Note: the PDK is modified. The flow below ran on IHP SG13G2 with a modified .lib file, in which the cells' delays, pin capacitances and power were randomly rescaled. The results are therefore not those of the original IHP SG13G2. The other PDK files (.lef, .gds, wire RC) are unchanged.

--- src/rtl/legv8_isa_pkg.sv ---
// LEGv8 subset ISA definitions shared by the instruction encoder and the CPU decoder.
package legv8_isa_pkg;

    typedef enum logic [3:0] {
        OP_B     = 4'd0,
        OP_BLT   = 4'd1,
        OP_CBZ   = 4'd2,
        OP_ADDS  = 4'd3,
        OP_SUBS  = 4'd4,
        OP_ADDI  = 4'd5,
        OP_LDUR  = 4'd6,
        OP_LDURB = 4'd7,
        OP_STUR  = 4'd8,
        OP_STURB = 4'd9,
        OP_MOVZ  = 4'd10,
        OP_MOVK  = 4'd11,
        OP_HALT  = 4'd12
    } op_e;

    localparam logic [5:0]  OPC_B     = 6'b000101;
    localparam logic [7:0]  OPC_BCOND = 8'b01010100;
    localparam logic [7:0]  OPC_CBZ   = 8'b10110100;
    localparam logic [10:0] OPC_ADDS  = 11'b10101011000;
    localparam logic [10:0] OPC_SUBS  = 11'b11101011000;
    localparam logic [9:0]  OPC_ADDI  = 10'b1001000100;
    localparam logic [10:0] OPC_LDUR  = 11'b11111000010;
    localparam logic [10:0] OPC_LDURB = 11'b00111000010;
    localparam logic [10:0] OPC_STUR  = 11'b11111000000;
    localparam logic [10:0] OPC_STURB = 11'b00111000000;
    localparam logic [8:0]  OPC_MOVZ  = 9'b110100101;
    localparam logic [8:0]  OPC_MOVK  = 9'b111100101;

    localparam logic [4:0]  COND_LT   = 5'b01011;
    localparam logic [31:0] HALT_WORD = 32'h14000000;

    typedef struct packed {
        op_e         op;
        logic [4:0]  rd;
        logic [4:0]  rn;
        logic [4:0]  rm;
        logic [25:0] imm;
        logic [1:0]  hw;
    } enc_req_t;

endpackage

--- src/rtl/legv8_field_pack.sv ---
// Combinational packer: symbolic op + fields -> 32-bit LEGv8 word.
// ENCODER_RANGE_CHECK_EN flags immediates with bits above the op's field width.
module legv8_field_pack
    import legv8_isa_pkg::*;
(
    input  enc_req_t    req,
    output logic [31:0] word,
    output logic        range_err
);

    always_comb begin
        word = '0;
        case (req.op)
            OP_B:     word = {OPC_B, req.imm};
            OP_BLT:   word = {OPC_BCOND, req.imm[18:0], COND_LT};
            OP_CBZ:   word = {OPC_CBZ, req.imm[18:0], req.rd};
            OP_ADDS:  word = {OPC_ADDS, req.rm, 6'b0, req.rn, req.rd};
            OP_SUBS:  word = {OPC_SUBS, req.rm, 6'b0, req.rn, req.rd};
            OP_ADDI:  word = {OPC_ADDI, req.imm[11:0], req.rn, req.rd};
            OP_LDUR:  word = {OPC_LDUR, req.imm[8:0], 2'b00, req.rn, req.rd};
            OP_LDURB: word = {OPC_LDURB, req.imm[8:0], 2'b00, req.rn, req.rd};
            OP_STUR:  word = {OPC_STUR, req.imm[8:0], 2'b00, req.rn, req.rd};
            OP_STURB: word = {OPC_STURB, req.imm[8:0], 2'b00, req.rn, req.rd};
            OP_MOVZ:  word = {OPC_MOVZ, req.hw, req.imm[15:0], req.rd};
            OP_MOVK:  word = {OPC_MOVK, req.hw, req.imm[15:0], req.rd};
            OP_HALT:  word = HALT_WORD;
            default:  word = '0;
        endcase
    end

`ifdef ENCODER_RANGE_CHECK_EN
    // B uses all 26 bits, register-only ops carry no immediate.
    always_comb begin
        range_err = 1'b0;
        case (req.op)
            OP_BLT, OP_CBZ:                       range_err = |req.imm[25:19];
            OP_ADDI:                              range_err = |req.imm[25:12];
            OP_LDUR, OP_LDURB, OP_STUR, OP_STURB: range_err = |req.imm[25:9];
            OP_MOVZ, OP_MOVK:                     range_err = |req.imm[25:16];
            default:                              range_err = 1'b0;
        endcase
    end
`else
    assign range_err = 1'b0;
`endif

endmodule

--- src/rtl/legv8_instr_encoder.sv ---
// Instruction-memory loader: accepts symbolic LEGv8 beats, writes encoded words sequentially.
// Optional ENCODER_RANGE_CHECK_EN rejects over-wide immediates (see legv8_field_pack).
module legv8_instr_encoder
    import legv8_isa_pkg::*;
#(
    parameter int          ADDR_W    = 10,
    parameter int unsigned BASE_ADDR = 0
) (
    input  logic              clk,
    input  logic              reset,
    input  logic              start,
    input  logic              in_valid,
    output logic              in_ready,
    input  logic [3:0]        in_op,
    input  logic [4:0]        in_rd,
    input  logic [4:0]        in_rn,
    input  logic [4:0]        in_rm,
    input  logic [25:0]       in_imm,
    input  logic [1:0]        in_hw,
    output logic              imem_we,
    output logic [ADDR_W-1:0] imem_addr,
    output logic [31:0]       imem_wdata,
    output logic [ADDR_W-2:0] count,
    output logic              done,
    output logic              err
);

    localparam int                DEPTH  = 2 ** (ADDR_W - 2);
    localparam logic [ADDR_W-1:0] BASE   = ADDR_W'(BASE_ADDR);
    localparam logic [ADDR_W-2:0] DEPTH_C = (ADDR_W - 1)'(DEPTH);
    localparam logic [ADDR_W-2:0] LAST_C  = (ADDR_W - 1)'(DEPTH - 1);

    typedef enum logic {ST_LOAD, ST_DONE} state_e;

    state_e            state_q, state_d;
    logic [ADDR_W-1:0] next_addr_q;
    enc_req_t          req;
    logic [31:0]       word;
    logic              range_err;
    logic              accept, illegal, write_ok;

    assign req = '{op: op_e'(in_op), rd: in_rd, rn: in_rn, rm: in_rm, imm: in_imm, hw: in_hw};

    legv8_field_pack u_pack (
        .req       (req),
        .word      (word),
        .range_err (range_err)
    );

    assign accept   = in_valid && in_ready;
    assign illegal  = in_op > 4'd12;
    assign write_ok = accept && !illegal && !range_err;
    assign done     = (state_q == ST_DONE);

    always_ff @(posedge clk) begin
        if (reset) state_q <= ST_LOAD;
        else       state_q <= state_d;
    end

    // HALT and the last free slot both close the image on the cycle they are accepted.
    always_comb begin
        state_d  = state_q;
        in_ready = 1'b0;
        case (state_q)
            ST_LOAD: begin
                in_ready = (count < DEPTH_C);
                if (write_ok && (in_op == OP_HALT || count == LAST_C))
                    state_d = ST_DONE;
            end
            ST_DONE: begin
                if (start) state_d = ST_LOAD;
            end
            default: state_d = ST_LOAD;
        endcase
    end

    always_ff @(posedge clk) begin
        if (reset) begin
            next_addr_q <= BASE;
            imem_we     <= 1'b0;
            imem_addr   <= '0;
            imem_wdata  <= '0;
            count       <= '0;
            err         <= 1'b0;
        end else begin
            imem_we <= write_ok;
            if (write_ok) begin
                imem_addr   <= next_addr_q;
                imem_wdata  <= word;
                next_addr_q <= next_addr_q + ADDR_W'(4);
                count       <= count + 1'b1;
            end
            if (accept && (illegal || range_err))
                err <= 1'b1;
            if (state_q == ST_DONE && start) begin
                next_addr_q <= BASE;
                count       <= '0;
                err         <= 1'b0;
            end
        end
    end

endmodule

--- config.mk ---
export PLATFORM = ihp-sg13g2
export DESIGN_NAME = legv8_instr_encoder
export DESIGN_NICKNAME = d
export VERILOG_FILES = /design/src/rtl/legv8_isa_pkg.sv /design/src/rtl/legv8_field_pack.sv /design/src/rtl/legv8_instr_encoder.sv
export SDC_FILE = /design/constraint.sdc
export NUM_CORES = 1
export LEC_CHECK = 0
export BUFFER_PORTS_ARGS = -buffer_cell sg13g2_buf_2
export CORE_UTILIZATION = 40
export DETAILED_ROUTE_END_ITERATION = 6
export LIB_FILES = /design/modified/sg13g2_stdcell_typ_1p20V_25C.lib
export PLACE_DENSITY = 0.75
export SKIP_CTS_REPAIR_TIMING = 1
export SLEW_MARGIN = 25
export SYNTH_ARGS = -nofsm -noshare
export SYNTH_HDL_FRONTEND = slang
export SYNTH_SLANG_ARGS = --single-unit
--- constraint.sdc ---
create_clock -name clk -period 1.4 [get_ports clk]
set_input_delay 0.35 -clock clk [delete_from_list [all_inputs] [get_ports clk]]
set_output_delay 0.35 -clock clk [all_outputs]
set_load 0.05 [all_outputs]
--- ihp-sg13g2_excerpts/config.mk ---
# Some lines of ihp-sg13g2/config.mk
# The design's config.mk overrides what is set with ?=.
export DONT_USE_CELLS += \
sg13g2_lgcp_1 \
sg13g2_sighold \
sg13g2_slgcp_1 \
sg13g2_dfrbp_2
export CORE_MARGIN ?= 17.5
export PLACE_DENSITY ?= 0.65
export MIN_ROUTING_LAYER    ?= Metal2
export MAX_ROUTING_LAYER    ?= Metal5
--- ihp-sg13g2_excerpts/tech.lef ---
# Some lines of ihp-sg13g2/lef/sg13g2_tech.lef
LAYER Metal2
  TYPE ROUTING ;
  DIRECTION VERTICAL ;
  PITCH 0.48 ;
  WIDTH 0.20 ;
END Metal2
LAYER Metal3
  TYPE ROUTING ;
  DIRECTION HORIZONTAL ;
  PITCH 0.42 ;
  WIDTH 0.20 ;
END Metal3
LAYER Metal4
  TYPE ROUTING ;
  DIRECTION VERTICAL ;
  PITCH 0.48 ;
  WIDTH 0.20 ;
END Metal4
LAYER Metal5
  TYPE ROUTING ;
  DIRECTION HORIZONTAL ;
  PITCH 0.42 ;
  WIDTH 0.20 ;
END Metal5
# Some lines of ihp-sg13g2/lef/sg13g2_stdcell.lef
SITE CoreSite
  CLASS CORE ;
  SIZE 0.48 BY 3.78 ;
END CoreSite
--- ihp-sg13g2_excerpts/setRC.tcl ---
# Some lines of ihp-sg13g2/setRC.tcl
# Resistance in kohm and capacitance in pF, per um of wire. Final timing uses extracted values instead.
set_layer_rc -layer Metal2 -resistance 2.53519E-03 -capacitance 1.69121E-04
set_layer_rc -layer Metal3 -resistance 1.54329E-03 -capacitance 1.82832E-04
set_layer_rc -layer Metal4 -resistance 6.31424E-04 -capacitance 1.66454E-04
set_layer_rc -layer Metal5 -resistance 6.84051E-04 -capacitance 8.57431E-05
set_wire_rc -signal -resistance 2.07259E-03 -capacitance 1.73072E-04
set_wire_rc -clock -resistance 2.48603E-03 -capacitance 1.44812E-04
--- ihp-sg13g2_excerpts/modified/cells.lib ---
/* modified .lib: these are not the original PDK's values */
/* Excerpt of the modified library that the flow read. Cells: for some kinds of gate, the type with
   the most instances after synthesis (run 1). Some cells of the worst setup path after synthesis
   (run 1) are included. Delay tables are given for some arcs of that path, cut to the rows and
   columns near its slews and loads. Of an arc's conditions, only those that set its delay on the
   path are kept. The other tables are samples, cut to their first index points. Everything else is
   left out. */
/* /design/modified/sg13g2_stdcell_typ_1p20V_25C.lib (modified) */
library (sg13g2_stdcell_typ_1p20V_25C) {
  delay_model : table_lookup;
  capacitive_load_unit (1,pf);
  leakage_power_unit : "1pW";
  time_unit : "1ns";
  voltage_unit : "1V";
  nom_voltage : 1.2;
  power_lut_template (POWER_7x7ds1) {
    variable_1 : input_transition_time;
    variable_2 : total_output_net_capacitance;
  }
  lu_table_template (TIMING_DELAY_7x7ds1) {
    variable_1 : input_net_transition;
    variable_2 : total_output_net_capacitance;
  }
  power_lut_template (passive_POWER_7x1ds1) {
    variable_1 : input_transition_time;
  }
  cell (sg13g2_a21oi_1) {
    area : 9.072;
    cell_leakage_power : 135.083;
    pin (Y) {
      direction : "output";
      function : "!((A1*A2)+B1)";
      max_capacitance : 0.3;
      timing () {
        related_pin : "A1";
        timing_sense : negative_unate;
        timing_type : combinational;
        cell_rise (TIMING_DELAY_7x7ds1) {
          index_1 ("0.0186, 0.0966");
          index_2 ("0.001, 0.0234, 0.039");
          values ( \
            "0.0431574, 0.164407, 0.247237", \
            "0.066836, 0.194269, 0.277489" \
          );
        }
      }
      internal_power () {
        related_pin : "B1";
        rise_power (POWER_7x7ds1) {
          index_1 ("0.0186, 0.0966, 0.174");
          index_2 ("0.001, 0.0234");
          values ( \
            "0.0034615, 0.00415215", \
            "0.00336975, 0.00376802", \
            "0.00360745, 0.00364986" \
          );
        }
      }
    }
    pin (A1) {
      direction : "input";
      capacitance : 0.00289336;
      rise_capacitance : 0.00286648;
      fall_capacitance : 0.00292024;
    }
    pin (A2) {
      direction : "input";
      capacitance : 0.00292751;
      rise_capacitance : 0.00297199;
      fall_capacitance : 0.00288303;
    }
    pin (B1) {
      direction : "input";
      capacitance : 0.00276316;
      rise_capacitance : 0.00283085;
      fall_capacitance : 0.00269548;
    }
  }
  cell (sg13g2_and2_1) {
    area : 9.072;
    cell_leakage_power : 202.287;
    pin (X) {
      direction : "output";
      function : "(A*B)";
      max_capacitance : 0.3;
      timing () {
        related_pin : "A";
        timing_sense : positive_unate;
        timing_type : combinational;
        cell_rise (TIMING_DELAY_7x7ds1) {
          index_1 ("0.0186, 0.0966");
          index_2 ("0.001, 0.0234, 0.039");
          values ( \
            "0.0590048, 0.120223, 0.159119", \
            "0.0876536, 0.149738, 0.188566" \
          );
        }
      }
    }
    pin (A) {
      direction : "input";
      capacitance : 0.0019832;
      rise_capacitance : 0.00198461;
      fall_capacitance : 0.00198178;
    }
    pin (B) {
      direction : "input";
      capacitance : 0.00197817;
      rise_capacitance : 0.00201981;
      fall_capacitance : 0.00193654;
    }
  }
  cell (sg13g2_buf_1) {
    area : 7.2576;
    cell_leakage_power : 156.65;
    pin (X) {
      direction : "output";
      function : "A";
      max_capacitance : 0.3;
      timing () {
        related_pin : "A";
        timing_sense : positive_unate;
        timing_type : combinational;
        cell_rise (TIMING_DELAY_7x7ds1) {
          index_1 ("0.0186, 0.0966, 0.174");
          index_2 ("0.001, 0.0234");
          values ( \
            "0.0487069, 0.113009", \
            "0.0813148, 0.146243", \
            "0.101712, 0.167363" \
          );
        }
      }
    }
    pin (A) {
      direction : "input";
      capacitance : 0.00208232;
      rise_capacitance : 0.00210931;
      fall_capacitance : 0.00205533;
    }
  }
  cell (sg13g2_dfrbpq_1) {
    area : 48.9888;
    cell_leakage_power : 689.197;
    pin (Q) {
      direction : "output";
      function : "IQ";
      max_capacitance : 0.3;
      timing () {
        related_pin : "CLK";
        timing_sense : non_unate;
        timing_type : rising_edge;
        cell_fall (TIMING_DELAY_7x7ds1) {
          index_1 ("0.0186, 0.0966, 0.174");
          index_2 ("0.039, 0.0648");
          values ( \
            "0.268104, 0.330945", \
            "0.309763, 0.372571", \
            "0.337501, 0.400289" \
          );
        }
      }
    }
    pin (CLK) {
      direction : "input";
      capacitance : 0.0026312;
      rise_capacitance : 0.00282088;
      fall_capacitance : 0.00240989;
      internal_power () {
        rise_power (passive_POWER_7x1ds1) {
          index_1 ("0.0186, 0.0966, 0.174");
          values ( \
            "0.0152446, 0.0147115, 0.0147479" \
          );
        }
      }
    }
    pin (D) {
      direction : "input";
      capacitance : 0.00134864;
      rise_capacitance : 0.00133905;
      fall_capacitance : 0.00135823;
    }
    pin (RESET_B) {
      direction : "input";
      capacitance : 0.00483233;
      rise_capacitance : 0.00484176;
      fall_capacitance : 0.00482446;
    }
    ff (IQ,IQN) {
      clear : "RESET_B'";
      clocked_on : "CLK";
      next_state : "D";
    }
  }
  cell (sg13g2_inv_1) {
    area : 5.4432;
    cell_leakage_power : 75.6038;
    pin (Y) {
      direction : "output";
      function : "!(A)";
      max_capacitance : 0.3;
      timing () {
        related_pin : "A";
        timing_sense : negative_unate;
        timing_type : combinational;
        cell_rise (TIMING_DELAY_7x7ds1) {
          index_1 ("0.0186, 0.0966");
          index_2 ("0.001, 0.0234");
          values ( \
            "0.0215929, 0.0891417", \
            "0.0418251, 0.133748" \
          );
        }
      }
    }
    pin (A) {
      direction : "input";
      capacitance : 0.0028101;
      rise_capacitance : 0.00286082;
      fall_capacitance : 0.0027594;
    }
  }
  cell (sg13g2_nand2_1) {
    area : 7.2576;
    cell_leakage_power : 112.119;
    pin (Y) {
      direction : "output";
      function : "!(A*B)";
      max_capacitance : 0.3;
      timing () {
        related_pin : "B";
        timing_sense : negative_unate;
        timing_type : combinational;
        cell_fall (TIMING_DELAY_7x7ds1) {
          index_1 ("0.174, 0.3294, 0.6408");
          index_2 ("0.001, 0.0234, 0.039");
          values ( \
            "0.0650947, 0.172796, 0.232322", \
            "0.0812531, 0.217876, 0.284851", \
            "0.102718, 0.28802, 0.37052" \
          );
        }
      }
    }
    pin (A) {
      direction : "input";
      capacitance : 0.00308795;
      rise_capacitance : 0.00313257;
      fall_capacitance : 0.00304332;
    }
    pin (B) {
      direction : "input";
      capacitance : 0.00318659;
      rise_capacitance : 0.00331275;
      fall_capacitance : 0.00306041;
    }
  }
  cell (sg13g2_nor2_1) {
    area : 7.2576;
    cell_leakage_power : 93.7036;
    pin (Y) {
      direction : "output";
      function : "!(A+B)";
      max_capacitance : 0.3;
      timing () {
        related_pin : "B";
        timing_sense : negative_unate;
        timing_type : combinational;
        cell_rise (TIMING_DELAY_7x7ds1) {
          index_1 ("0.0966, 0.174, 0.3294, 0.6408");
          index_2 ("0.039, 0.0648");
          values ( \
            "0.360859, 0.543854", \
            "0.403353, 0.586261", \
            "0.486839, 0.675565", \
            "0.624122, 0.839391" \
          );
        }
        cell_fall (TIMING_DELAY_7x7ds1) {
          index_1 ("0.0966, 0.174");
          index_2 ("0.001, 0.0234");
          values ( \
            "0.0531317, 0.147331", \
            "0.0670886, 0.189613" \
          );
        }
      }
    }
    pin (A) {
      direction : "input";
      capacitance : 0.00297987;
      rise_capacitance : 0.00295194;
      fall_capacitance : 0.0030078;
    }
    pin (B) {
      direction : "input";
      capacitance : 0.00286068;
      rise_capacitance : 0.00293291;
      fall_capacitance : 0.00278843;
    }
  }
  cell (sg13g2_nor4_1) {
    area : 10.8864;
    pin (Y) {
      direction : "output";
      function : "!(A+B+C+D)";
      max_capacitance : 0.3;
      timing () {
        related_pin : "B";
        timing_sense : negative_unate;
        timing_type : combinational;
        cell_rise (TIMING_DELAY_7x7ds1) {
          index_1 ("0.0966, 0.174, 0.3294");
          index_2 ("0.001, 0.0234");
          values ( \
            "0.167323, 0.497052", \
            "0.187938, 0.522887", \
            "0.217016, 0.572205" \
          );
        }
      }
    }
    pin (A) {
      direction : "input";
      capacitance : 0.00292701;
      rise_capacitance : 0.00289335;
      fall_capacitance : 0.00296067;
    }
    pin (B) {
      direction : "input";
      capacitance : 0.00294294;
      rise_capacitance : 0.00293399;
      fall_capacitance : 0.00295188;
    }
    pin (C) {
      direction : "input";
      capacitance : 0.00291288;
      rise_capacitance : 0.00292645;
      fall_capacitance : 0.00289931;
    }
    pin (D) {
      direction : "input";
      capacitance : 0.00277594;
      rise_capacitance : 0.00286597;
      fall_capacitance : 0.00268592;
    }
  }
  cell (sg13g2_o21ai_1) {
    area : 9.072;
    cell_leakage_power : 108.91;
    pin (Y) {
      direction : "output";
      function : "!((A1+A2)*B1)";
      max_capacitance : 0.3;
      timing () {
        related_pin : "A1";
        timing_sense : negative_unate;
        timing_type : combinational;
        cell_rise (TIMING_DELAY_7x7ds1) {
          index_1 ("0.0186, 0.0966");
          index_2 ("0.001, 0.0234, 0.039");
          values ( \
            "0.0935781, 0.313078, 0.463378", \
            "0.133488, 0.358445, 0.509141" \
          );
        }
      }
      internal_power () {
        related_pin : "B1";
        rise_power (POWER_7x7ds1) {
          index_1 ("0.0186, 0.0966");
          index_2 ("0.001, 0.0234");
          values ( \
            "0.00205411, 0.00267701", \
            "0.00186809, 0.00239073" \
          );
        }
      }
    }
    pin (A1) {
      direction : "input";
      capacitance : 0.00320297;
      rise_capacitance : 0.00329097;
      fall_capacitance : 0.00311497;
    }
    pin (A2) {
      direction : "input";
      capacitance : 0.00317357;
      rise_capacitance : 0.00335116;
      fall_capacitance : 0.00299598;
    }
    pin (B1) {
      direction : "input";
      capacitance : 0.00304915;
      rise_capacitance : 0.00313464;
      fall_capacitance : 0.00296366;
    }
  }
  cell (sg13g2_or2_1) {
    area : 9.072;
    cell_leakage_power : 145.917;
    pin (X) {
      direction : "output";
      function : "(A+B)";
      max_capacitance : 0.3;
      timing () {
        related_pin : "A";
        timing_sense : positive_unate;
        timing_type : combinational;
        cell_rise (TIMING_DELAY_7x7ds1) {
          index_1 ("0.0186, 0.0966, 0.174");
          index_2 ("0.001, 0.0234");
          values ( \
            "0.0529847, 0.115001", \
            "0.0879186, 0.150426", \
            "0.110447, 0.173772" \
          );
        }
      }
    }
    pin (A) {
      direction : "input";
      capacitance : 0.00212313;
      rise_capacitance : 0.002115;
      fall_capacitance : 0.00213124;
    }
    pin (B) {
      direction : "input";
      capacitance : 0.00197552;
      rise_capacitance : 0.00202011;
      fall_capacitance : 0.00193093;
    }
  }
  cell (sg13g2_tiehi) {
    area : 7.2576;
    cell_leakage_power : 44.1302;
    pin (L_HI) {
      direction : "output";
      function : "1";
    }
  }
  cell (sg13g2_xnor2_1) {
    area : 14.5152;
    cell_leakage_power : 278.517;
    pin (Y) {
      direction : "output";
      function : "!(A^B)";
      max_capacitance : 0.3;
      timing () {
        related_pin : "B";
        timing_sense : positive_unate;
        timing_type : combinational;
        when : "A";
        cell_rise (TIMING_DELAY_7x7ds1) {
          index_1 ("0.174, 0.3294");
          index_2 ("0.001, 0.0234");
          values ( \
            "0.135064, 0.211903", \
            "0.168535, 0.248146" \
          );
        }
      }
    }
    pin (A) {
      direction : "input";
      capacitance : 0.00652128;
      rise_capacitance : 0.00655978;
      fall_capacitance : 0.00648278;
    }
    pin (B) {
      direction : "input";
      capacitance : 0.00590244;
      rise_capacitance : 0.00592715;
      fall_capacitance : 0.00587773;
    }
  }
}
# results with the modified .lib
# ---- Word-level counts from Yosys, hierarchy flattened
# Cells that the tools add are included.
dict set report totals {
  output_inout_bits 55
  in_bits 51
  regBits 64
}
dict set report op_classes {
  reduce_logical 9
  order_cmp 2
  muxes 5
  n_addsub 2
  n_bitwise 1
  n_eq_ne 13
}
# op count
set op_table {}
lappend op_table {{$pmux 32 s13} 1}
lappend op_table {{$eq 4x4->1 const B} 5}
lappend op_table {{$eq 4x3->1 const B} 4}
lappend op_table {{$add 10x3->10 const B} 1}
lappend op_table {{$add 9x1->9 const B} 1}
lappend op_table {{$eq 9x8->1 const B} 1}
lappend op_table {{$lt 9x9->1 const B} 1}
lappend op_table {{$eq 4x2->1 const B} 2}
lappend op_table {{$logic_and 1x1->1} 5}
lappend op_table {{$eq 4x1->1 const B} 1}
lappend op_table {{$gt 4x4->1 const B} 1}
lappend op_table {{$logic_not 4->1} 1}
lappend op_table {{$mux 1} 3}
lappend op_table {{$pmux 1 s2} 1}
lappend op_table {{$reduce_or 2->1} 1}
lappend op_table {{$logic_not 1->1} 1}
lappend op_table {{$logic_or 1x1->1} 1}
lappend op_table {{$not 1->1} 1}

# ---- Longest topological paths before layout
# Gate-level depths: netlist (run 1).
dict set report depth {
  ltp_word 7
  ltp_mapped 8
  depth_no_buf 5
}

# ---- Modules after synthesis
# Synthesis (run 1) repeated with hierarchy kept, for this count alone.
dict set report hier_totals {
  cells_unflattened 527
  hier_area_um2 7431.0
}
# mod cells_each n_inst area_per_inst_um2
set by_module_without_submodules {}
lappend by_module_without_submodules {legv8_instr_encoder 308 1 5308.9}
lappend by_module_without_submodules {legv8_field_pack 219 1 2122.0}

# ---- Least setup slack after synthesis (run 1)
# OpenSTA, ideal clock, no wires.
dict set report synth_path {
  path_type {register to register}
  from {register state_q, in the netlist done}
  to {register count[5]}
  n_path_buf 0
  stages_incl_launch_ff 6
  period_less_slack_ns 1.812
  t_required_ns 1.262
  path_slack_ns -0.412
  arrival_ns 1.674
  cell_sequence {dfrbpq_1 > nor2_1 > nand2_1 > nor4_1 > xnor2_1 > nor2_1}
}
dict set report synth_via {
  elab_chain_len 3
  elab_cells_between_ends 5
  classes_between {1 x mux; 4 x reduce/logical}
}
# element line_no
set synth_lines {}
lappend synth_lines {{start, declared} legv8_instr_encoder.sv:35} ;# state_e state_q, state_d;
lappend synth_lines {{start signal, assigned} legv8_instr_encoder.sv:57} ;# else state_q <= state_d;
lappend synth_lines {{$mux 1} legv8_instr_encoder.sv:64} ;# case (state_q)
lappend synth_lines {{net in_ready} legv8_instr_encoder.sv:13} ;# output logic in_ready,
lappend synth_lines {{$logic_and 1x1->1} legv8_instr_encoder.sv:50} ;# assign accept = in_valid && in_ready;
lappend synth_lines {{$logic_and 1x1->1} legv8_instr_encoder.sv:52} ;# assign write_ok = accept && !illegal && !range_err;
lappend synth_lines {{end signal, assigned} legv8_instr_encoder.sv:91} ;# count <= count + 1'b1;
lappend synth_lines {{end, declared} legv8_instr_encoder.sv:23} ;# output logic [ADDR_W-2:0] count,
# The timed path passes the listed nets, and every way through them passes these cells.
# A chain may end at the register's enable or synchronous reset.

# ---- Worst setup path in the final report (run 1)
dict set report layout_path {
  from {register state_q, in the netlist done}
  to {register state_q, in the netlist done}
}
dict set report layout_via {
  elab_chain_len 6
  elab_cells_between_ends 7
  classes_between {3 x mux; 1 x bitwise; 3 x reduce/logical}
}
# element line_no
set layout_lines {}
lappend layout_lines {{$mux 1} legv8_instr_encoder.sv:64}
lappend layout_lines {{$logic_and 1x1->1} legv8_instr_encoder.sv:50}
lappend layout_lines {{$logic_and 1x1->1} legv8_instr_encoder.sv:52}
lappend layout_lines {{$logic_and 1x1->1} legv8_instr_encoder.sv:67} ;# if (write_ok && (in_op == OP_HALT || count == LAST_C))
lappend layout_lines {{$mux 1} legv8_instr_encoder.sv:67}
lappend layout_lines {{$pmux 1 s2 *} legv8_instr_encoder.sv:64}
# Every way passes the cells marked *; elsewhere a longest branch is shown, timed or not.

# ---- Cells and area after synthesis (run 1), for the excerpt's cell types
# cell count total_area_um2
set synth_cell_usage {}
lappend synth_cell_usage {dfrbpq_1 60 2939.3}
lappend synth_cell_usage {o21ai_1 45 408.2}
lappend synth_cell_usage {a21oi_1 44 399.2}
lappend synth_cell_usage {nor2_1 44 319.3}
lappend synth_cell_usage {nand2_1 43 312.1}
lappend synth_cell_usage {buf_1 20 145.2}
lappend synth_cell_usage {xnor2_1 11 159.7}
lappend synth_cell_usage {inv_1 9 49.0}
lappend synth_cell_usage {and2_1 6 54.4}
lappend synth_cell_usage {or2_1 5 45.4}
lappend synth_cell_usage {nor4_1 3 32.7}
lappend synth_cell_usage {tiehi 1 7.3}
lappend synth_cell_usage {{other types (17)} 111 1342.0}
lappend synth_cell_usage {{all cells} 402 6213.7}

# ---- Slew, load and delay along the worst setup path after synthesis (run 1)
# OpenSTA, ideal clock, no wires.
dict set report synth_path_start {
  path_type {register to register}
  launch_clock_arrival_ns 0.0000
}
# cell arc edge_in_out in_slew_ns fanout load_cap_pF arc_delay_ns out_arrival_ns
set synth_path_arcs {}
lappend synth_path_arcs {dfrbpq_1 {CLK to Q} {rise to fall} 0.0000 4 0.0584 0.3054 0.3054}
lappend synth_path_arcs {nor2_1 {B to Y} {fall to rise} 0.2012 3 0.0553 0.5344 0.8399}
lappend synth_path_arcs {nand2_1 {B to Y} {rise to fall} 0.5782 9 0.0377 0.3468 1.1867}
lappend synth_path_arcs {nor4_1 {B to Y} {fall to rise} 0.2576 1 0.0059 0.2797 1.4664}
lappend synth_path_arcs {xnor2_1 {B to Y} {rise to rise} 0.2264 1 0.0029 0.1530 1.6194}
lappend synth_path_arcs {nor2_1 {B to Y} {rise to fall} 0.0984 1 0.0014 0.0550 1.6744}
dict set report synth_path_end {
  arrival_ns 1.6744
  t_required_ns 1.2622
  path_slack_ns -0.4122
}

# results with the modified .lib
==> results of run 1 <==
==> cell usage in the layout, fill, tap and decap left out, types with 17 or more instances in the layout <==
cell and instances:
a22oi_1 17, dfrbpq_1 58, nor2_1 43, a21oi_1 44, buf_1 44, nand2_1 42
buf_8 18, tiehi 60, a221oi_1 21, buf_2 115, o21ai_1 45
==> worst max-delay path, delay by kind of cell (launching register included) <==
family	cells	cell delay [ps]
flops	1	220
buf+inv	1	140
compound gates	1	100
simple gates	4	620
==> through the flow <==
step	cells	utilization [%]	setup slack [ps]	instance area (um^2)
2_1_floorplan	462	-	40.7	6660
3_3_place_gp	591	51.4	33.3	7730
3_5_place_dp	591	51.4	-31.8	7730
4_1_cts	612	54.2	182	8140
5_1_grt	612	54.2	86.5	8140
6_report	612	54.2	184	8140
==> power groups by stage <==
stage	logic, uW	clock network, uW	registers [uW]
2_1_floorplan	300	0	3550
4_1_cts	686	1910	3390
6_report	692	1870	3390
3_3_place_gp	678	0	3420
3_5_place_dp	684	0	3420
5_1_grt	743	1990	3400
==> routing by layer <==
metal / vias to the layer above / routed length (um) / part of all wire [%] / track usage, %
Metal4: 4 / 942 / 6.1 / 0.195
Metal2: 1624 / 7790 / 51 / 21.3
Metal1: 1833 / - / - / -
Metal5: - / 12 / 0.078 / 0
Metal3: 165 / 6610 / 43 / 12.5
==> worst paths after layout <==
kind                                                 from                    endpoint  slack [ps]  cells past startpoint
worst max-delay path                      done$_SDFF_PP0_             done$_SDFF_PP0_         180                      6
worst min-delay path                            in_imm[1]  imem_wdata[6]$_SDFFE_PP0P_         240                      3
worst max register to register            done$_SDFF_PP0_             done$_SDFF_PP0_         180                      6
worst min register to register  imem_addr[4]$_SDFFE_PP0P_   imem_addr[4]$_SDFFE_PP0P_         310                      2
==> registers in the layout, summed over array words and instances (netlist names) <==
signal	count
imem_wdata	32
count	9
imem_addr	8
next_addr_q	8
done	1
err	1
imem_we	1
==> area by class of cell <==
type | count | area share, %
sequential | 60 | 36.1
multi-input combinational | 299 | 35.3
timing repair buffer | 161 | 17.3
tie | 62 | 5.53
clock buffer | 17 | 4.81
inverter | 9 | 0.602
clock inverter | 4 | 0.267
==> kinds of logic (layout without fill, tap and decap cells) <==
family	after synthesis	after routing	synth area share (%)
other	2	62	0.234
buffers and inverters	41	191	6.28
flip-flops	60	60	47.3
AND/OR/NAND/NOR	153	153	21.0
AO/OA/AOI/OAI	130	130	21.5
XOR/XNOR	16	16	3.74
==> results.py, run 1 <==
metrics = {
    "status": {
        "status": "finished, violations left",
        "failed_checks": "fanout limit",
    },
    "route": {
        "drt_iter0_drc": 258,
        "wirelength_mm": 15.4,
        "drt-pass1-iter-count": 5,
        "vias": 3626,
        "ant_nets": 0,
        "wire_per_inst_um": 25.1,
        "post_drt_via_cell_ratio": 5.92,
        "drcViolationCount": 0,
    },
    "critical_path": {
        "crit_type": "register to register",
        "max_stage_delay_ps": 250,
        "crit_fanout": 6,
        "endpoint_kind": "register",
        "crit_chain": "nor2_2 -> nand2_2 -> buf_1 -> nor4_2 -> nand3_1 -> a21oi_1",
        "crit_required_ps": 1570,
        "crit_path_top_delay_cell": "nor4_2",
        "cp-start-kind": "register",
        "cp_data_arrival_time_ps": 1380,
    },
    "timing": {
        "setup_viol": 0,
        "relSlewSlack_pct": 89.4,
        "finalClockSkew_ps": 3.51,
        "hold_ws_ps": 238,
        "rsz0062_at_grt": "no",
        "worst_pin_slew_ps": 267,
        "period_needed_ps": 1220,
        "drv_slew": 0,
        "final.setup.tns_ps": 0,
        "max_freq_mhz": 823,
        "drv_fanout": 1,
        "period_share_pct": 86.8,
        "hold_viol": 0,
    },
    "clock_network": {
        "root_buffer": "buf_4",
        "clock-sinks": 60,
        "clk_latency_ps": 310,
        "cts_buffers": 17,
        "cts_tree": "done",
        "cts.path.max_buffers": 2,
        "h-tree-depth": 4,
        "clk_pin_slew_ps": 30,
    },
    "finish": {
        "fin_nets": 661,
        "fill_cells": 868,
        "layout-drive-gt1-share_pct": 23.7,
        "layout.area.seq_um2": 2940,
        "antenna_cells": 0,
        "areaGrowthSynthToFinish_pct": 31.0,
        "multiInputGateArea_um2": 2880,
    },
    "global_routing": {
        "grt_usage_pct": 8.21,
        "antenna_found_initial": 0,
        "first_global_vias": 3644,
        "grt-ovfl-total": 0,
        "grt_pass1_wl_mm": 24.0,
        "grt_max_degree": 17,
    },
    "logic_synthesis": {
        "synth_area_leader_cell": "dfrbpq_1",
        "synth-main-ff-cell": "dfrbpq_1",
        "yosysWarnings": 1,
        "ys_top_cells_by_count": "dfrbpq_1, o21ai_1, a21oi_1, nor2_1, nand2_1",
        "synth-seq-area-share_pct": 47.3,
        "synth_top_area_share_pct": 47.3,
        "post-synth-top-count-cell": "dfrbpq_1",
        "synth_area_per_cell_um2": 15.5,
        "synth_seq_cells": 60,
        "synth_cells": 402,
        "netlist_top_cells_area": "dfrbpq_1, o21ai_1, a21oi_1",
        "synth_area_um2": 6210,
        "synth.distinct_cells": 29,
    },
    "die": {
        "die_area_um2": 25500,
        "die_h_um": 160,
        "core_um2": 15000,
        "io_pins": 106,
        "tap-cell-count": 0,
        "rows": 32,
        "die_w_um": 160,
        "initial_core_util_pct": 41.3,
    },
    "power": {
        "combPwrFrac_pct": 11.6,
        "finalPower_uw": 5960,
        "p_sw_uw": 918,
        "swShare_pct": 15.4,
        "powerDensity_nw_per_um2": 732,
        "leakage_uw": 0.415,
        "power_frac_seq_pct": 56.9,
        "irDropWorstVdd_v": 0.0253,
        "p_clk_share_pct": 31.5,
        "intPower_uw": 5040,
    },
    "placement": {
        "gp_congestion": 0.535,
        "place.port_buffers": 103,
        "post-dp-hpwl_mm": 12.5,
    },
    "run": {
        "maxCapViolations": 0,
    },
    "worst_hold_path": {
        "hold_class": "primary input to register",
    },
}
(Power assumes the default switching activity.)
==> inputs of run 2 (changes only) <==
- ABC_AREA: not set -> 0
- CORE_UTILIZATION: 40 -> 45
- PLACE_DENSITY: 0.75 -> 0.82
- SETUP_SLACK_MARGIN: not set -> 0.1
# results with the modified .lib
==> results.py, run 2 (synthesis gave the netlist of run 1 again) <==
metrics = {
    "finish": {
        "largestRegisters": "imem_wdata: 32 flops, count: 9 flops",
        "fin_util_pct": 62.2,
        "largest_reg_flops": 32,
        "fill_cells": 685,
        "regMostFlops": "imem_wdata",
        "final_cell_mix": "buf_2, tiehi, dfrbpq_1, buf_1, o21ai_1",
        "fin_nets": 658,
        "antenna_cells": 0,
        "layout-drive-gt1-share_pct": 23.7,
        "areaGrowthSynthToFinish_pct": 33.0,
        "final_common_cell": "buf_2",
    },
    "global_routing": {
        "grt_usage_pct": 8.93,
        "grt-ovfl-total": 0,
        "grt_max_degree": 17,
        "grt_pass1_wl_mm": 23.7,
        "antenna_found_initial": 0,
        "first_global_vias": 3504,
    },
    "route": {
        "vias": 3591,
        "wire_per_inst_um": 24.6,
        "drt_iter0_drc": 270,
        "wirelength_mm": 15.3,
        "ant_nets": 0,
        "post_drt_via_cell_ratio": 5.79,
        "drcViolationCount": 0,
        "drt-pass1-iter-count": 5,
    },
    "die": {
        "die_h_um": 153,
        "die_w_um": 153,
        "tap-cell-count": 0,
        "die_area_um2": 23300,
        "core_um2": 13300,
        "io_pins": 106,
        "initial_core_util_pct": 46.8,
        "rows": 30,
    },
    "power": {
        "combPwrFrac_pct": 11.4,
        "leakage_uw": 0.334,
        "power_frac_seq_pct": 55.1,
        "powerDensity_nw_per_um2": 744,
        "intPower_uw": 5190,
        "irDropWorstVdd_v": 0.0167,
        "p_sw_uw": 957,
        "p_clk_share_pct": 33.5,
        "swShare_pct": 15.6,
    },
    "critical_path": {
        "cp-start-kind": "register",
        "r2r_slack_ps": 220,
        "crit_fanout": 8,
        "crit_type": "register to register",
        "crit_required_ps": 1570,
        "cp_data_arrival_time_ps": 1350,
        "endpoint_kind": "register",
    },
    "clock_network": {
        "root_buffer": "buf_4",
        "cts.path.max_buffers": 2,
        "cts_tree": "done",
        "h-tree-depth": 4,
        "clock-sinks": 60,
        "clk_latency_ps": 310,
        "cts_buffers": 17,
        "clk_pin_slew_ps": 30,
    },
    "timing": {
        "relSlewSlack_pct": 87.7,
        "worst_pin_slew_ps": 309,
        "finalClockSkew_ps": 6.29,
        "max_freq_mhz": 846,
        "setup_viol": 0,
        "hold_ws_ps": 227,
        "rsz0062_at_grt": "no",
        "period_needed_ps": 1180,
        "drv_fanout": 1,
        "drv_slew": 0,
        "setup_slack_ps": 218,
        "final.setup.tns_ps": 0,
        "hold_viol": 0,
        "period_share_pct": 84.4,
    },
    "run": {
        "maxCapViolations": 0,
    },
    "status": {
        "failed_checks": "fanout limit",
        "status": "finished, violations left",
    },
    "placement": {
        "post-dp-hpwl_mm": 12.2,
        "dpl_worst_slack_ps": 5.01,
        "place.port_buffers": 103,
        "gp_congestion": 0.515,
    },
    "worst_hold_path": {
        "hold_class": "primary input to register",
    },
}
[run 2: cell count changes in the layout (fill, tap and decap cells not counted)]
cell    before  now
buf_1       44   51
buf_2      115  110
buf_4        1    5
buf_8       18   20
nor4_1       3    2
nor4_2       3    4
[run 2: per-stage QoR]
step           area (um^2)  power, uW  instances
3_5_place_dp          7750       4110        588
5_1_grt               8260       6310        620
2_1_floorplan         6740       3870        462
3_3_place_gp          7750       4100        588
6_report              8260       6150        620
4_1_cts               8250       6160        620
[run 2: power groups by stage]
stage          sequential [uW]  combinational (uW)  clock, uW
5_1_grt                   3390                 750       2170
3_5_place_dp              3420                 690          0
3_3_place_gp              3420                 679          0
6_report                  3390                 701       2060
2_1_floorplan             3550                 324          0
4_1_cts                   3390                 693       2080
[run 2: worst paths after layout]
path              cells past startpoint                     endpoint              from
setup / recovery                      7  imem_wdata[19]$_SDFFE_PP0P_   done$_SDFF_PP0_
hold / removal                        2  imem_wdata[29]$_SDFFE_PP0P_             reset
setup reg to reg                      7  imem_wdata[19]$_SDFFE_PP0P_   done$_SDFF_PP0_
hold reg to reg                       2             err$_SDFFE_PP0P_  err$_SDFFE_PP0P_
[run 2: critical path, stage by stage (launching register included)]
cell,delay [ps]
dfrbpq_2,220
nor2_2,110
nand2_2,130
nor2_2,150
buf_4,160
buf_8,90
o21ai_1,90
a21oi_1,90
[run 2: final cells by class]
cell class / count / area [um^2] / area share, %
flip-flops and latches: 60 / 2940 / 35.6
multi-input cells: 299 / 2890 / 35.0
repair buffers: 158 / 1440 / 17.4
clock buffers: 28 / 472 / 5.71
tie cells: 62 / 450 / 5.44
inverters: 9 / 49.0 / 0.593
clock inverters: 4 / 21.8 / 0.263
[run 2: metal layers]
metal	wire length (um)	global-route usage, %	share of wire [%]	vias to the layer above
Metal1	-	-	-	1830
Metal4	669	0	4.4	0
Metal5	0	0	0	-
Metal2	8210	24.1	54	1627
Metal3	6380	13.0	42	134
==> inputs of run 3 (changes only) <==
- clock period: 1.4 -> 1 ns (I/O delays scaled with it)
# results with the modified .lib
==> results.py, run 3 (synthesis gave the netlist of run 1 again) <==
metrics = {
    "power": {
        "leakage_uw": 0.333,
        "power_frac_seq_pct": 52.7,
        "p_clk_share_pct": 29.7,
        "combPwrFrac_pct": 17.7,
        "finalPower_uw": 9130,
        "irDropWorstVdd_v": 0.0135,
        "powerDensity_nw_per_um2": 874,
        "p_sw_uw": 1500,
        "swShare_pct": 16.4,
        "intPower_uw": 7630,
    },
    "timing": {
        "hold_viol": 0,
        "max_freq_mhz": 828,
        "setup_viol": 58,
        "finalClockSkew_ps": 9.94,
        "relSlewSlack_pct": 87.6,
        "setup_slack_ps": -208,
        "drv_fanout": 1,
        "worst_pin_slew_ps": 311,
        "final.setup.tns_ps": -6400,
        "hold_ws_ps": 116,
        "drv_slew": 0,
        "period_share_pct": 121,
        "rsz0062_at_grt": "yes",
        "period_needed_ps": 1210,
    },
    "critical_path": {
        "cpMostUsedCell": "nor2_2",
        "crit_path_top_delay_cell": "dfrbpq_2",
        "cp-start-kind": "register",
        "crit_fanout": 8,
        "crit_type": "register to register",
        "max_stage_delay_ps": 210,
        "cp_data_arrival_time_ps": 1380,
        "crit_chain": "nor2_2 -> nand2_2 -> nor2_2 -> buf_8 -> buf_16 -> o21ai_1 -> nor2_1",
        "crit_required_ps": 1170,
        "endpoint_kind": "register",
    },
    "route": {
        "drt_iter0_drc": 542,
        "drcViolationCount": 0,
        "ant_nets": 0,
        "wirelength_mm": 21.3,
        "wire_per_inst_um": 30.4,
        "vias": 4597,
        "drt-pass1-iter-count": 5,
        "post_drt_via_cell_ratio": 6.58,
    },
    "die": {
        "die_w_um": 153,
        "die_h_um": 153,
        "core_um2": 13300,
        "io_pins": 106,
        "initial_core_util_pct": 46.8,
        "rows": 30,
        "tap-cell-count": 0,
        "die_area_um2": 23300,
    },
    "placement": {
        "dpl_cell_area_um2": 8310,
        "place.port_buffers": 103,
        "gp_congestion": 0.512,
        "post-dp-hpwl_mm": 13.2,
    },
    "clock_network": {
        "h-tree-depth": 4,
        "cts_buffers": 17,
        "cts_tree": "done",
        "clk_pin_slew_ps": 30,
        "cts.path.max_buffers": 2,
        "clock-sinks": 60,
        "clk_latency_ps": 320,
        "root_buffer": "buf_4",
    },
    "finish": {
        "regMostFlops": "imem_wdata",
        "layout.area.seq_um2": 3040,
        "final_common_cell": "buf_1",
        "antenna_cells": 0,
        "layout-drive-gt1-share_pct": 38.6,
        "fill_cells": 465,
        "largestRegisters": "imem_wdata: 32 flops, count: 9 flops",
        "final_cell_mix": "buf_1, buf_8, buf_2, tiehi, dfrbpq_2",
        "largest_reg_flops": 32,
        "multiInputGateArea_um2": 3040,
        "fin_util_pct": 78.6,
        "fin_nets": 748,
        "areaGrowthSynthToFinish_pct": 68.1,
        "stdcell_area_um2": 10400,
    },
    "global_routing": {
        "grt.busiest_layer": "Metal2",
        "first_global_vias": 3897,
        "metal4_usage_pct": 0.785,
        "grt_pass1_wl_mm": 25.6,
        "grt_usage_pct": 9.72,
        "grt_use_metal3_pct": 13.9,
        "antenna_found_initial": 0,
        "grt_max_degree": 17,
        "metal2_usage_pct": 25.6,
        "grt-ovfl-total": 0,
    },
    "status": {
        "failed_checks": "fanout limit, setup timing",
        "status": "finished, violations left",
    },
    "worst_hold_path": {
        "hold_class": "primary input to register",
    },
    "run": {
        "maxCapViolations": 0,
    },
}
-- run 3: changes by cell type in the layout (fill, tap and decap cells not counted), sizes merged --
cell	before	now
buf	186	265
-- run 3: metal layers --
metal	vias to the layer above	wire (um)	part of all wire, %
Metal5	-	151	0.71
Metal1	2009	-	-
Metal4	26	3110	15
Metal3	441	7930	37
Metal2	2121	10100	47
-- run 3: layout make-up --
type,instances,area share (%)
inverter,9,0.469
multi-input combinational,299,29.2
clock buffer,17,3.75
timing repair buffer,248,33.0
clock inverter,4,0.208
tie,62,4.31
sequential,60,29.1
-- run 3: power groups by stage --
| stage | combinational [uW] | sequential (uW) | clock, uW |
|---|---|---|---|
| after floorplan | 488 | 4960 | 0 |
| after global placement | 1090 | 4770 | 0 |
| after detailed placement | 1100 | 4780 | 0 |
| after CTS | 1110 | 4740 | 2650 |
| after global routing | 1680 | 4810 | 2850 |
| final | 1610 | 4810 | 2710 |
-- run 3: path summary, 6_finish.rpt --
path,startpoint,end,slack (ps),cells past startpoint
hold / removal,reset,imem_wdata[23]$_SDFFE_PP0P_,120,2
hold reg to reg,imem_addr[4]$_SDFFE_PP0P_,imem_addr[4]$_SDFFE_PP0P_,320,2
setup / recovery,count[8]$_SDFFE_PP0P_,imem_wdata[27]$_SDFFE_PP0P_,-210,7
setup reg to reg,count[8]$_SDFFE_PP0P_,imem_wdata[27]$_SDFFE_PP0P_,-210,7
-- run 3: through the flow --
step                      cells  setup slack, ps
after floorplan             462             -348
after global placement      636             -232
after detailed placement    636             -238
after CTS                   657             -142
after global routing        699             -237
final                       699             -208
-- run 3: critical path: cells and delay by family, from the launching register on --
family                 cells  cell delay [ps]
and+or+nand+nor            4              520
buffers and inverters      2              220
DFF                        1              210
AOI/OAI and AO/OA          1              100
